`src/rtl/junction_phase_scheduler.sv`:
```
// Demand-actuated 4-phase junction scheduler: round-robin green selection from
// presence requests, min/max green, yellow and all-red timing, emergency preemption.
module junction_phase_scheduler #(
    parameter int GREEN_MIN = 4,
    parameter int GREEN_MAX = 10,
    parameter int YELLOW_T  = 2,
    parameter int ALLRED_T  = 1,
    parameter int CW        = 4
) (
    input  logic          clk,
    input  logic          rst,
    input  logic          tick,
    input  logic [3:0]    req,
    input  logic          emg_req,
    input  logic [1:0]    emg_phase,
    output logic [11:0]   light_bus,
    output logic [1:0]    ps,
    output logic [CW-1:0] count,
    output logic [1:0]    active,
    output logic          emg_ack
);

    typedef enum logic [1:0] {
        ST_ALL_RED = 2'd0,
        ST_GREEN   = 2'd1,
        ST_YELLOW  = 2'd2
    } state_t;

    localparam logic [CW-1:0] GMIN_END = CW'(GREEN_MIN - 1);
    localparam logic [CW-1:0] GMAX_END = CW'(GREEN_MAX - 1);
    localparam logic [CW-1:0] YEL_END  = CW'(YELLOW_T - 1);
    localparam logic [CW-1:0] RED_END  = CW'(ALLRED_T - 1);

    state_t        state_reg;
    logic [CW-1:0] count_reg;
    logic [1:0]    active_reg;
    logic [1:0]    last_reg;

    logic [1:0]    rr_target;
    logic [1:0]    target;
    logic [3:0]    other;
    logic          demand;
    logic          green_exit;
    logic [CW-1:0] red_count_next;
    logic [CW-1:0] green_count_next;

    // Round-robin scan: descending k so the nearest phase after last wins.
    always_comb begin
        rr_target = last_reg;
        for (int k = 4; k >= 1; k--) begin
            if (req[last_reg + 2'(k)]) begin
                rr_target = last_reg + 2'(k);
            end
        end
        target = emg_req ? emg_phase : rr_target;
    end

    always_comb begin
        other            = req & ~(4'b0001 << active_reg);
        demand           = emg_req | (req != 4'b0000);
        green_exit       = (other != 4'b0000) &&
                           ((!req[active_reg] && count_reg >= GMIN_END) ||
                            count_reg >= GMAX_END);
        red_count_next   = (count_reg >= RED_END)  ? RED_END  : count_reg + 1'b1;
        green_count_next = (count_reg >= GMAX_END) ? GMAX_END : count_reg + 1'b1;
    end

    always_ff @(posedge clk) begin
        if (rst) begin
            state_reg  <= ST_ALL_RED;
            count_reg  <= '0;
            active_reg <= 2'd0;
            last_reg   <= 2'd3;
        end else if (tick) begin
            case (state_reg)
                ST_ALL_RED: begin
                    if (count_reg >= RED_END && demand) begin
                        state_reg  <= ST_GREEN;
                        count_reg  <= '0;
                        active_reg <= target;
                        last_reg   <= target;
                    end else begin
                        count_reg <= red_count_next;
                    end
                end
                ST_GREEN: begin
                    if (emg_req && emg_phase != active_reg) begin
                        state_reg <= ST_YELLOW;
                        count_reg <= '0;
                    end else if (emg_req) begin
                        count_reg <= green_count_next;
                    end else if (green_exit) begin
                        state_reg <= ST_YELLOW;
                        count_reg <= '0;
                    end else begin
                        count_reg <= green_count_next;
                    end
                end
                ST_YELLOW: begin
                    if (count_reg >= YEL_END) begin
                        state_reg <= ST_ALL_RED;
                        count_reg <= '0;
                    end else begin
                        count_reg <= count_reg + 1'b1;
                    end
                end
                default: begin
                    state_reg <= ST_ALL_RED;
                    count_reg <= '0;
                end
            endcase
        end
    end

    generate
        for (genvar gi = 0; gi < 4; gi++) begin : g_lamp
            always_comb begin
                light_bus[3*gi +: 3] = 3'b100;
                if (active_reg == 2'(gi)) begin
                    if (state_reg == ST_GREEN) begin
                        light_bus[3*gi +: 3] = 3'b001;
                    end else if (state_reg == ST_YELLOW) begin
                        light_bus[3*gi +: 3] = 3'b010;
                    end
                end
            end
        end
    endgenerate

    assign ps      = state_reg;
    assign count   = count_reg;
    assign active  = active_reg;
    assign emg_ack = (state_reg == ST_GREEN) && emg_req && (active_reg == emg_phase);

endmodule

```
`config.mk`:
```
export PLATFORM = asap7
export DESIGN_NAME = junction_phase_scheduler
export DESIGN_NICKNAME = d
export VERILOG_FILES = /design/src/rtl/junction_phase_scheduler.sv
export SDC_FILE = /design/constraint.sdc
export NUM_CORES = 1
export LEC_CHECK = 0
export ABC_AREA = 1
export CAP_MARGIN = 20
export CORE_UTILIZATION = 60
export CORNER = TC
export DETAILED_ROUTE_END_ITERATION = 6
export DONT_BUFFER_PORTS = 1
export GPL_TIMING_DRIVEN = 0
export PLACE_DENSITY = 0.86
export SLEW_MARGIN = 20
export SYNTH_ARGS = -nofsm -noshare
export SYNTH_HDL_FRONTEND = slang
export SYNTH_SLANG_ARGS = --single-unit
```
`constraint.sdc`:
```
# times in ps, capacitances in fF
create_clock -name clk -period 285 [get_ports clk]
set_input_delay 28.5 -clock clk [delete_from_list [all_inputs] [get_ports clk]]
set_output_delay 28.5 -clock clk [all_outputs]
set_load 2 [all_outputs]
```
### Word level (Yosys, flattened, before mapping)

Cells that the tools add are included.

* shifts and indexed selects: 1
* magnitude comparators: 7
* bitwise logic cells: 3
* reduce and logical (&&, ||, !) cells: 13
* mux-type cells: 30
* eq/ne operators: 11
* $add $sub $neg: 4

Operator list (count)
* 2-to-1 mux 4 bit: 5
* 2-to-1 mux 2 bit: 9
* 2-to-1 mux 3 bit: 6
* less-than comparator 2 x 3 -> 1 bit (second input constant): 4
* binary-select mux 1 bit (select 2 bit): 4
* one-hot mux 4 bit (2 select lines): 1
* nonzero test 4 bit: 2
* == test 2 bit (second input constant): 3
* != test 3 bit (second input constant): 2
* one-hot mux 2 bit (3 select lines): 1
* logical AND 1 bit: 5
* AND reduction 5 bit: 1
* adder 2 bit (second input constant): 2
* adder 4 x 1 -> 4 bit (second input constant): 1
* bitwise AND 4 bit: 1
* == test 2 x 1 -> 1 bit (second input constant): 2
* >= comparator 4 x 1 -> 1 bit (second input constant): 1
* >= comparator 4 x 2 -> 1 bit (second input constant): 1
* >= comparator 4 bit (second input constant): 1
* zero test 2 bit: 2
* 2-to-1 mux 1 bit: 4
* != test 2 bit (second input constant): 2
* inverter 4 bit: 1
* left shift 1 x 2 -> 4 bit (first input constant): 1
* 7 further kinds: 7

* input port bits: 10
* flip-flop bits (word level): 10
* output and inout port bits: 21

### Logic depth before layout (Yosys ltp)

Gate-level depths: netlist (run 1).

* depth in word-level cells: 10
* mapped depth: 10
* depth with buffers taken out: 9

### Worst setup path before layout (run 1)

No wires, ideal clock.

* kind: register to register
* from: register last_reg[0]
* to: register active_reg[0] (netlist: active[0])
* path buffers: 1
* required time: 263.5 ps
* path slack: 49.8 ps
* cell stages (with the launch flop): 9
* clock period less this slack: 235.2 ps
* library setup time: 21.5 ps
* arrival: 213.7 ps
* cell sequence: DFFHQNx1 BUFx6f AND2x2 OAI21x1 NAND2x1 AOI21x1 XOR2x2 OAI21x1 AOI21x1

* word-level cells in the longest chain between the ends: 7

Ends and longest elaborated chain
* start, declared: RTL line 37 `logic [1:0] last_reg;`
* start signal, assigned: RTL line 81 `last_reg <= target;`
* adder 2 bit: RTL line 51, 52
* binary-select mux 1 bit (select 2 bit): RTL line 51 `if (req[last_reg + 2'(k)]) begin`
* 2-to-1 mux 1 bit (not written as such): RTL line 51
* 2-to-1 mux 2 bit (2 in series): RTL line 51
* 2-to-1 mux 2 bit *: RTL line 51
* 2-to-1 mux 2 bit *: RTL line 55 `target = emg_req ? emg_phase : rr_target;`
* end signal, assigned: RTL line 80 `active_reg <= target;`
* end, declared: RTL line 36 `logic [1:0] active_reg;`

Every way passes the cells marked *; elsewhere a longest branch is shown, timed or not. The select of a mux whose other input is x is not followed.
A chain may end at the register's enable or synchronous reset.

### Worst setup path after layout (run 1)

* from: register state_reg[1] (netlist: ps[1])
* to: output light_bus[8]

* word-level cells in the longest chain between the ends: 4

Ends and longest elaborated chain
* start, declared: RTL line 34 `state_t state_reg;`
* start signal, assigned: RTL line 70 `state_reg <= ST_ALL_RED;`
* start signal, assigned: RTL line 78 `state_reg <= ST_GREEN;`
* start signal, assigned: RTL line 88 `state_reg <= ST_YELLOW;`
* == test 2 bit: RTL line 122 `end else if (state_reg == ST_YELLOW) begin`
* 2-to-1 mux 3 bit: RTL line 122
* 2-to-1 mux 3 bit *: RTL line 120 `if (state_reg == ST_GREEN) begin`
* 2-to-1 mux 3 bit *: RTL line 119 `if (active_reg == 2'(gi)) begin`
* end, declared: RTL line 16 `output logic [11:0] light_bus,`

Every way passes the cells marked *; elsewhere a longest branch is shown, timed or not.

==> summary.txt, run 1 <==
Outcome
  – Status: finished, final reports clean

Logic synthesis
  – Synth top area share: 0.180
  – Syn Area/Cell: 0.110 sq um
  – Register bit count reported by yosys: 10
  – Cells after synthesis: 147
  – Synth top cells by count: INVx1, NOR2x1, OAI21x1
  – Post-synth top area cell: DFFHQNx1
  – Unique cell type count in the Yosys netlist: 28
  – Async set-reset flop share out of synthesis: 0
  – Most common flop cell mapped by yosys: DFFHQNx1
  – Most frequent cell after synthesis: INVx1
  – YS warnings: 1
  – Register area share after synthesis: 0.180
  – Syn nets: 157
  – Area contributors post-synth: DFFHQNx1, OAI21x1, NOR2x1
  – Post-Syn Area: between 15 and 20 sq um

Clock tree
  – CTS tree: done
  – Post_cts resized: 0
  – Total clock sinks: 10
  – Worst-path clk slew: around 18 ps
  – CTS H-tree lvls: 1
  – TritonCTS Buffers: 3
  – Post-CTS Repair Setup Buffers: 0
  – Cts hold-fix bufs: 1
  – Clock latency at the later pin of the worst-skew pair: 39 ps
  – Clock tree buffer depth: 2
  – Clk root buf: BUFx2

Floorplan
  – Die H: 7.20 um
  – IO Count: 31
  – Starting density of the core: 0.651
  – Die area: 51.9 sq um
  – Placeable Area: 24.9 sq um
  – # rows: 18
  – Die width: ~7.2 um

Timing
  – WHS: 3.09 ps
  – Final Hold Viols: 0
  – Slew Viols, Final: 0
  – Setup-failing EPs final: 0
  – Least-Margin Pin Slew: 56.6 ps
  – Slew margin rel.: 0.823
  – Setup TNS: 0 ps
  – Fin worst setup slack: 32.3 ps
  – Worst Skew: 2.24 ps
  – RSZ-0062 raised after global routing: false
  – Final period util: 0.887
  – Highest clock rate: 3960 MHz
  – Tmin final: 253 ps

Worst setup path
  – FF-to-FF path depth: 10
  – Req. time, crit path: 257 ps
  – Critical R2R Capture: count[1]
  – Worst-path cell chain: INVx3, NOR2x1, INVx1, AO21x1
  – Arrival time of the worst setup path: 224 ps
  – Reg2reg setup slack: 40 ps
  – Worst path max stage delay: 61 ps
  – CP max-delay cell: DFFHQNx1
  – Crit-path max FO: 6
  – Reg2reg start: active[1]
  – Startpoint types: register
  – Crit. End Element: output pin
  – Crit Path Class: reg2out

Global route
  – M3 global-route usage: 0.139
  – First-pass GRT wire length: roughly 490 um
  – GRT busiest layer: M2
  – Vias in the first global route: 1144
  – GRT Util Overall: 0.0734
  – Global Route M4 Usage: 0.0270
  – M2 Use GR: 0.164
  – Largest net degree at the start of global routing: 11
  – Grt ovf: 0

Routing
  – Number of iterations in the first detailed-routing pass: 2
  – Routed WL per cell: 1.51 um
  – Vias per cell: 6.15
  – Via count: 1150
  – DRC: 0
  – Iteration-0 DRC Markers: 31
  – Antenna viol nets, final: 0
  – Routed WL: 282 um

Final layout
  – Number of diodes: 0
  – Fin cells: 187
  – Net count, final: 163
  – Share of layout cells above drive strength 1: 0.238
  – Design Area, Final: 17.6 sq um
  – Max reg flops: 4
  – Area Overhead vs Synth: 8.26%

Hold path
  – Hold endpoint: count[0]
  – Hold Path Depth: 3
  – Critical hold path startpoint: tick
  – Worst hold path class: in2reg

Placement
  – Placed cell area: 17.3 sq um
  – Detail Placement HPWL: 248 um
  – Post-place setup slack: 38.5 ps
  – GP Congestion: between 0.4 and 0.5
  – Placed Cells incl. Taps: 183
  – PortBufs: 0

Power and ir drop
  – Worst IR Drop VDD: 0.00425 V
  – P_leak: 14.7 nW
  – PwrDens: 8200 mW/mm^2

Run
  – MaxCap Viol Count: 0
logic make-up (layout without fill, tap and decap cells):
family                    Yosys count  after routing  share of synthesized area
xor gates and xnor gates            5              5                     0.0512
buffers and inverters              34             38                      0.136
DFF                                10             10                      0.180
AOI/OAI and AO/OA                  45             45                      0.309
and+or+nand+nor                    53             53                      0.325
power by group:
part / leakage, nW / switching [W] / internal (W)
Combinational: 12.3 / 0.0000428 / 0.0000284
Clock: 0.205 / 0.0000130 / 0.0000108
Sequential: 2.22 / 0.00000340 / 0.0000458
Total: 14.7 / 0.0000592 / 0.0000850
metrics by stage:
| stage | total power [W] | util |
|---|---|---|
| 6_report | 0.000144 | 0.705 |
| 5_1_grt | 0.000150 | 0.705 |
| 4_1_cts | 0.000145 | 0.705 |
| 3_5_place_dp | 0.000122 | 0.694 |
| 3_3_place_gp | 0.000120 | 0.694 |
| 2_1_floorplan | 0.000116 | - |
placed cells by master (no fill, tap or decap):
| cell type | instances |
|---|---|
| AND2x2 | 7 |
| AND3x1 | 2 |
| AND3x2 | 1 |
| AND4x1 | 1 |
| AO21x1 | 7 |
| AO22x1 | 1 |
| AOI21x1 | 12 |
| BUFx12f | 1 |
| BUFx2 | 5 |
| BUFx6f | 3 |
| DFFHQNx1 | 10 |
| INVx1 | 22 |
| INVx2 | 3 |
| INVx3 | 4 |
| NAND2x1 | 16 |
| NAND2x2 | 1 |
| NAND3x1 | 2 |
| NAND3x2 | 1 |
| NOR2x1 | 19 |
| NOR3x2 | 1 |
| OA211x2 | 1 |
| OA21x2 | 5 |
| OAI21x1 | 18 |
| OAI22x1 | 1 |
| OR3x1 | 2 |
| XNOR2x1 | 2 |
| XNOR2x2 | 1 |
| XOR2x2 | 2 |
metal layers:
| layer | routed length, um | up-vias |
|---|---|---|
| M4 | 40 | 16 |
| M1 | - | 470 |
| M2 | 101 | 589 |
| M3 | 124 | 75 |
| M6 | 0 | 0 |
| M7 | 0 | - |
| M5 | 16 | 0 |
final cells by class:
class	instances	area [sq um]
flip-flops and latches	10	2.92
clock buffers	3	0.219
multi-input cells	103	11.1
plain buffers	5	0.773
repair buffers	1	0.0729
well taps	36	1.05
inverters	29	1.43
fillers	150	7.35
critical path, delay by kind of cell (launching register included):
kind / cells / cell delay, ps
flops: 1 / 61
simple gates: 1 / 31
buf+inv: 2 / 55
compound gates: 1 / 37
worst max path at each step:
stage	to	from	slack (ps)
4_1_cts	light_bus[8]	ps[1]	32
2_1_floorplan	active[0]	last_reg[0]	50
3_5_place_dp	active[0]	last_reg[1]	39
3_3_place_gp	active[0]	last_reg[1]	42
5_1_grt	light_bus[2]	ps[1]	21
6_report	light_bus[8]	ps[1]	32
(Power assumes the default switching activity.)
==> run 2, diff against run 1 <==
Settings changed: CORE_UTILIZATION 60 to 56, PLACE_DENSITY 0.86 to 0.85.
Clock period 285 ps to 210 ps, I/O delays scaled along.
==> run 2 against run 1 <==
The flow now finishes with violations (negative setup slack). Largest power group unchanged. Sequential cell count did not move. Final area rose by 8.5%. Power rose by 48%. Combinational power rose by 60%. Utilization fell by 0.99 points. Clock skew rose by 0.25 ps. Non-clock buffer count rose by 9.
==> summary.txt, run 2 (synthesized netlist as in run 1, its figures left out) <==
Timing
  – Slew Viols, Final: 0
  – Worst Skew: 2.49 ps
  – Tmin final: 243 ps
  – Setup-failing EPs final: 16
  – Final period util: 1.16
  – Highest clock rate: 4110 MHz
  – Fin worst setup slack: -33.1 ps
  – RSZ-0062 raised after global routing: true
  – Least-Margin Pin Slew: just under 60 ps
  – Slew margin rel.: 0.819
  – WHS: 5.51 ps
  – Final Hold Viols: 0

Worst setup path
  – Crit Path Class: reg2reg
  – CP max-delay cell: DFFHQNx1
  – Crit. End Element: register
  – Crit-path max FO: 6
  – Worst path max stage delay: 55 ps
  – WP buf/inv: 3
  – Arrival time of the worst setup path: 270 ps
  – Startpoint types: register
  – Req. time, crit path: 237 ps
  – Largest delay share family, worst path: simple AND/OR/NAND/NOR gates
  – Worst-path cell chain: BUFx6f, XNOR2x1, NOR2x1, AND3x2, BUFx12f, NOR3x2, INVx3, OAI21x1, AOI21x1

Outcome
  – Status: finished with violations
  – Failing checks: negative setup slack

Run
  – MaxCap Viol Count: 0

Floorplan
  – # rows: 19
  – Die H: 7.39 um
  – Starting density of the core: 0.592
  – Die area: 54.5 sq um
  – Placeable Area: between 20 and 30 sq um
  – IO Count: 31
  – Die width: 7.39 um

Final layout
  – Commonest non-fill, non-tap cell in the layout: INVx1
  – Design Area, Final: 19.1 sq um
  – Number of diodes: 0
  – Max reg flops: 4
  – Commonest cells after routing, fill and taps aside: INVx1, OAI21x1, NAND2x1, NOR2x1, AOI21x1
  – Share of layout cells above drive strength 1: 0.338
  – Area Overhead vs Synth: 17.4%
  – Seq. cell area: 2.92 sq um
  – Area of the multi-input gates: 11.7 sq um
  – Net count, final: 172
  – Final core occ: 0.695
  – Fillcell total: 150

Clock tree
  – Worst-path clk slew: 18 ps
  – Clock tree buffer depth: 2
  – Total clock sinks: 10
  – Clk root buf: BUFx2
  – TritonCTS Buffers: 3
  – CTS tree: done
  – Clock latency at the later pin of the worst-skew pair: about 39 ps
  – CTS H-tree lvls: 1

Power and ir drop
  – Pwr Total: 0.000213 W
  – Worst IR Drop VDD: 0.00447 V
  – P_leak: ~17 nW
  – PwrDens: 11200 mW/mm^2

Global route
  – GRT Util Overall: 0.0761
  – First-pass GRT wire length: 522 um
  – Vias in the first global route: roughly 1200
  – Grt ovf: 0
  – Largest net degree at the start of global routing: 10

Routing
  – Iteration-0 DRC Markers: 6
  – Via count: 1233
  – WL M4: 33 um
  – Routed WL: 330 um
  – Wire length on M2: between 100 and 150 um
  – Routed WL per cell: 1.67 um
  – DRC: 0
  – Antenna viol nets, final: 0
  – Number of iterations in the first detailed-routing pass: 2
  – M3 wire length: between 150 and 200 um
  – Vias per cell: 6.23

Placement
  – Placed cell area: about 17 sq um
  – Detail Placement HPWL: 263 um
  – GP Congestion: 0.487
  – PortBufs: 0

Hold path
  – Worst hold path class: in2reg
[run 2: cell types whose count changed in the layout (fill, tap and decap cells not counted), sizes merged]
cell  before  now
BUF        9   18
[run 2: worst paths after layout]
path / cells past startpoint / endpoint / slack [ps] / from
setup / recovery: 9 / ps[0] / -33 / active[1]
hold / removal: 3 / last_reg[0] / 6 / emg_phase[0]
setup reg to reg: 9 / ps[0] / -33 / active[1]
hold reg to reg: 2 / count[0] / 79 / count[0]
[run 2: area by class of cell]
cell class	instances	share of cell area
sequential	10	0.153
buffer	5	0.0405
inverter	29	0.0780
timing repair buffer	10	0.0474
multi-input combinational	103	0.612
clock buffer	3	0.0115
tap	38	0.0581
[run 2: timing repair]
item                                    CTS  global route
pin swaps                                 2             9
gates cloned                              1             0
hold endpoints to repair                  8             0
hold buffers                              2             0
endpoints found under the setup margin   18            19
resized for setup                         6             8
setup buffers                             4             3
[run 2: worst register-to-register path: stages, from the launching register on]
cell	delay [ps]
DFFHQNx1	55
BUFx6f	26
XNOR2x1	22
NOR2x1	16
AND3x2	35
BUFx12f	22
NOR3x2	18
INVx3	12
OAI21x1	11
AOI21x1	14
[run 2: power breakdown]
part           leakage [nW]   total, W  switching (W)  internal [W]
Combinational          14.6   0.000114      0.0000664     0.0000473
Clock                 0.205  0.0000331      0.0000184     0.0000147
Sequential             2.22  0.0000667     0.00000456     0.0000621
Total                  17.0   0.000213      0.0000894      0.000124
[run 2: routing by layer]
| layer | GRT usage | share of wire | up-vias |
|---|---|---|---|
| M1 | - | - | 488 |
| M2 | 0.159 | 0.36 | 665 |
| M3 | 0.154 | 0.48 | 63 |
| M4 | 0.0311 | 0.10 | 17 |
| M5 | 0.0269 | 0.058 | 0 |
| M6 | 0 | 0 | 0 |
| M7 | 0 | 0 | - |
[run 2: metrics by stage]
stage	cells	setup TNS, ps	setup slack [ps]
2_1_floorplan	147	-181	-25.1
3_3_place_gp	185	-267	-32.5
3_5_place_dp	185	-313	-36.2
4_1_cts	195	-331	-31.3
5_1_grt	198	-474	-39.7
6_report	198	-336	-33.1
==> run 3, diff against run 2 <==
Settings changed: CORE_UTILIZATION 56 to 50, PLACE_DENSITY 0.85 to 0.78.
==> run 3 against run 2 <==
The run still ends with negative setup slack unresolved. Highest routed layer unchanged. Setup slack better by 1.5 ps. Critical endpoint is now ps[1]. Largest power group unchanged. Clock-buffer cell count did not move. Register-to-register slack better by 2 ps. Critical path depth did not move. Sequential cell count unchanged. Largest cell class unchanged. Worst hold slack got worse by 0.36 ps. First-iteration DRC count grew to 5.0 times the previous value.
==> summary.txt, run 3 (synthesized netlist as in run 1, its figures left out) <==
Global route
  – GRT Util Overall: 0.0706
  – Vias in the first global route: 1226
  – First-pass GRT wire length: around 530 um
  – Grt ovf: 0
  – Largest net degree at the start of global routing: 10

Timing
  – Least-Margin Pin Slew: 58.6 ps
  – Final Hold Viols: 0
  – RSZ-0062 raised after global routing: true
  – Worst Skew: 2.56 ps
  – Tmin final: 242 ps
  – Setup-failing EPs final: 16
  – Final period util: 1.15
  – Fin worst setup slack: -31.6 ps
  – Slew Viols, Final: 0
  – Slew margin rel.: 0.817
  – Highest clock rate: about 4100 MHz

Routing
  – Number of iterations in the first detailed-routing pass: 2
  – Routed WL per cell: 1.65 um
  – Antenna viol nets, final: 0
  – Via count: between 1000 and 1500
  – M3 wire length: 170 um
  – Vias per cell: 6.01
  – Iteration-0 DRC Markers: 30
  – Wire length on M2: about 120 um
  – WL M4: 39 um
  – DRC: 0
  – Routed WL: 349 um

Placement
  – Post-place setup slack: -37.4 ps
  – GP Congestion: 0.512
  – PortBufs: 0
  – Detail Placement HPWL: 256 um
  – Placed cell area: 17.5 sq um

Clock tree
  – Clock tree buffer depth: 2
  – Total clock sinks: 10
  – CTS tree: done
  – Clock latency at the later pin of the worst-skew pair: ~40 ps
  – CTS H-tree lvls: 1
  – Clk root buf: BUFx2
  – Worst-path clk slew: 18 ps
  – TritonCTS Buffers: 3

Worst setup path
  – WP buf/inv: 3
  – Arrival time of the worst setup path: 269 ps
  – Startpoint types: register
  – Worst path max stage delay: 54 ps
  – Crit. End Element: register
  – Worst-path cell chain: BUFx6f, BUFx3, NAND2x1, AO22x2, OAI21x1, OAI21x1, BUFx3, NAND3x1, AOI21x1
  – Largest delay share family, worst path: compound AO/OA/AOI/OAI gates
  – Crit Path Class: reg2reg
  – Crit-path max FO: 6
  – CP max-delay cell: DFFHQNx1
  – Req. time, crit path: 237 ps

Floorplan
  – IO Count: 31
  – Die width: 7.70 um
  – Placeable Area: ~31 sq um
  – Die area: 59.3 sq um
  – Die H: 7.70 um
  – # rows: 20
  – Starting density of the core: 0.530

Hold path
  – Worst hold path class: in2reg

Final layout
  – Design Area, Final: 20.3 sq um
  – Number of diodes: 0
  – Area Overhead vs Synth: 25.1%
  – Commonest cells after routing, fill and taps aside: INVx1, OAI21x1, BUFx3
  – Max reg flops: 4
  – Share of layout cells above drive strength 1: 0.401
  – Commonest non-fill, non-tap cell in the layout: INVx1
  – Net count, final: 184

Power and ir drop
  – Worst IR Drop VDD: 0.00501 V
  – P_leak: 19.0 nW
  – PwrDens: 11100 mW/mm^2

Run
  – MaxCap Viol Count: 0

Outcome
  – Failing checks: negative setup slack
  – Status: finished with violations
run 3: routing by layer:
layer  share of wire  vias to the layer above  GRT usage
M7                 0                        -          0
M6                 0                        0          0
M5             0.052                        0     0.0339
M4              0.11                       17     0.0360
M3              0.49                       74      0.139
M2              0.34                      673      0.136
M1                 -                      511          -
run 3: worst min-delay path, cell delays in order:
cell	delay, ps
OA21x2	21
OAI21x1	8
NAND2x1	8
run 3: metrics by stage:
step	std cells	power, W	setup TNS, ps	utilization	hold WS [ps]
finish	212	0.000226	-343	0.664	5.15
global route	212	0.000233	-499	0.664	3.92
CTS	203	0.000212	-332	0.630	5.59
detailed placement	187	0.000166	-308	0.570	32.9
global placement	187	0.000164	-273	0.570	33.1
floorplan	147	0.000158	-181	-	30.4
run 3: timing repair:
item,in CTS,in global routing
setup buffers,9,9
hold endpoints to repair,7,0
pin swaps,9,15
hold buffers,3,0
resized for setup,14,6
setup endpoints to repair,19,22
gates cloned,1,0
run 3: final timing paths:
path                startpoint          end  slack [ps]  depth (start not counted)
setup / recovery     active[0]        ps[1]         -32                          9
hold / removal    emg_phase[0]  last_reg[0]           5                          3
setup reg to reg     active[0]        ps[1]         -32                          9
hold reg to reg       count[3]     count[0]          79                          3
run 3: cell type report:
cell class | instances | area, sq um
clock buffer | 3 | 0.219
timing repair buffer | 22 | 2.00
multi-input combinational | 103 | 11.7
tap | 40 | 1.17
sequential | 10 | 2.92
buffer | 5 | 0.773
inverter | 29 | 1.53
fill | 165 | 10.3
run 3: power breakdown:
part	total [W]	switching (W)	internal, W
logic	0.000125	0.0000692	0.0000562
clock network	0.0000332	0.0000185	0.0000147
registers	0.0000669	0.00000480	0.0000621
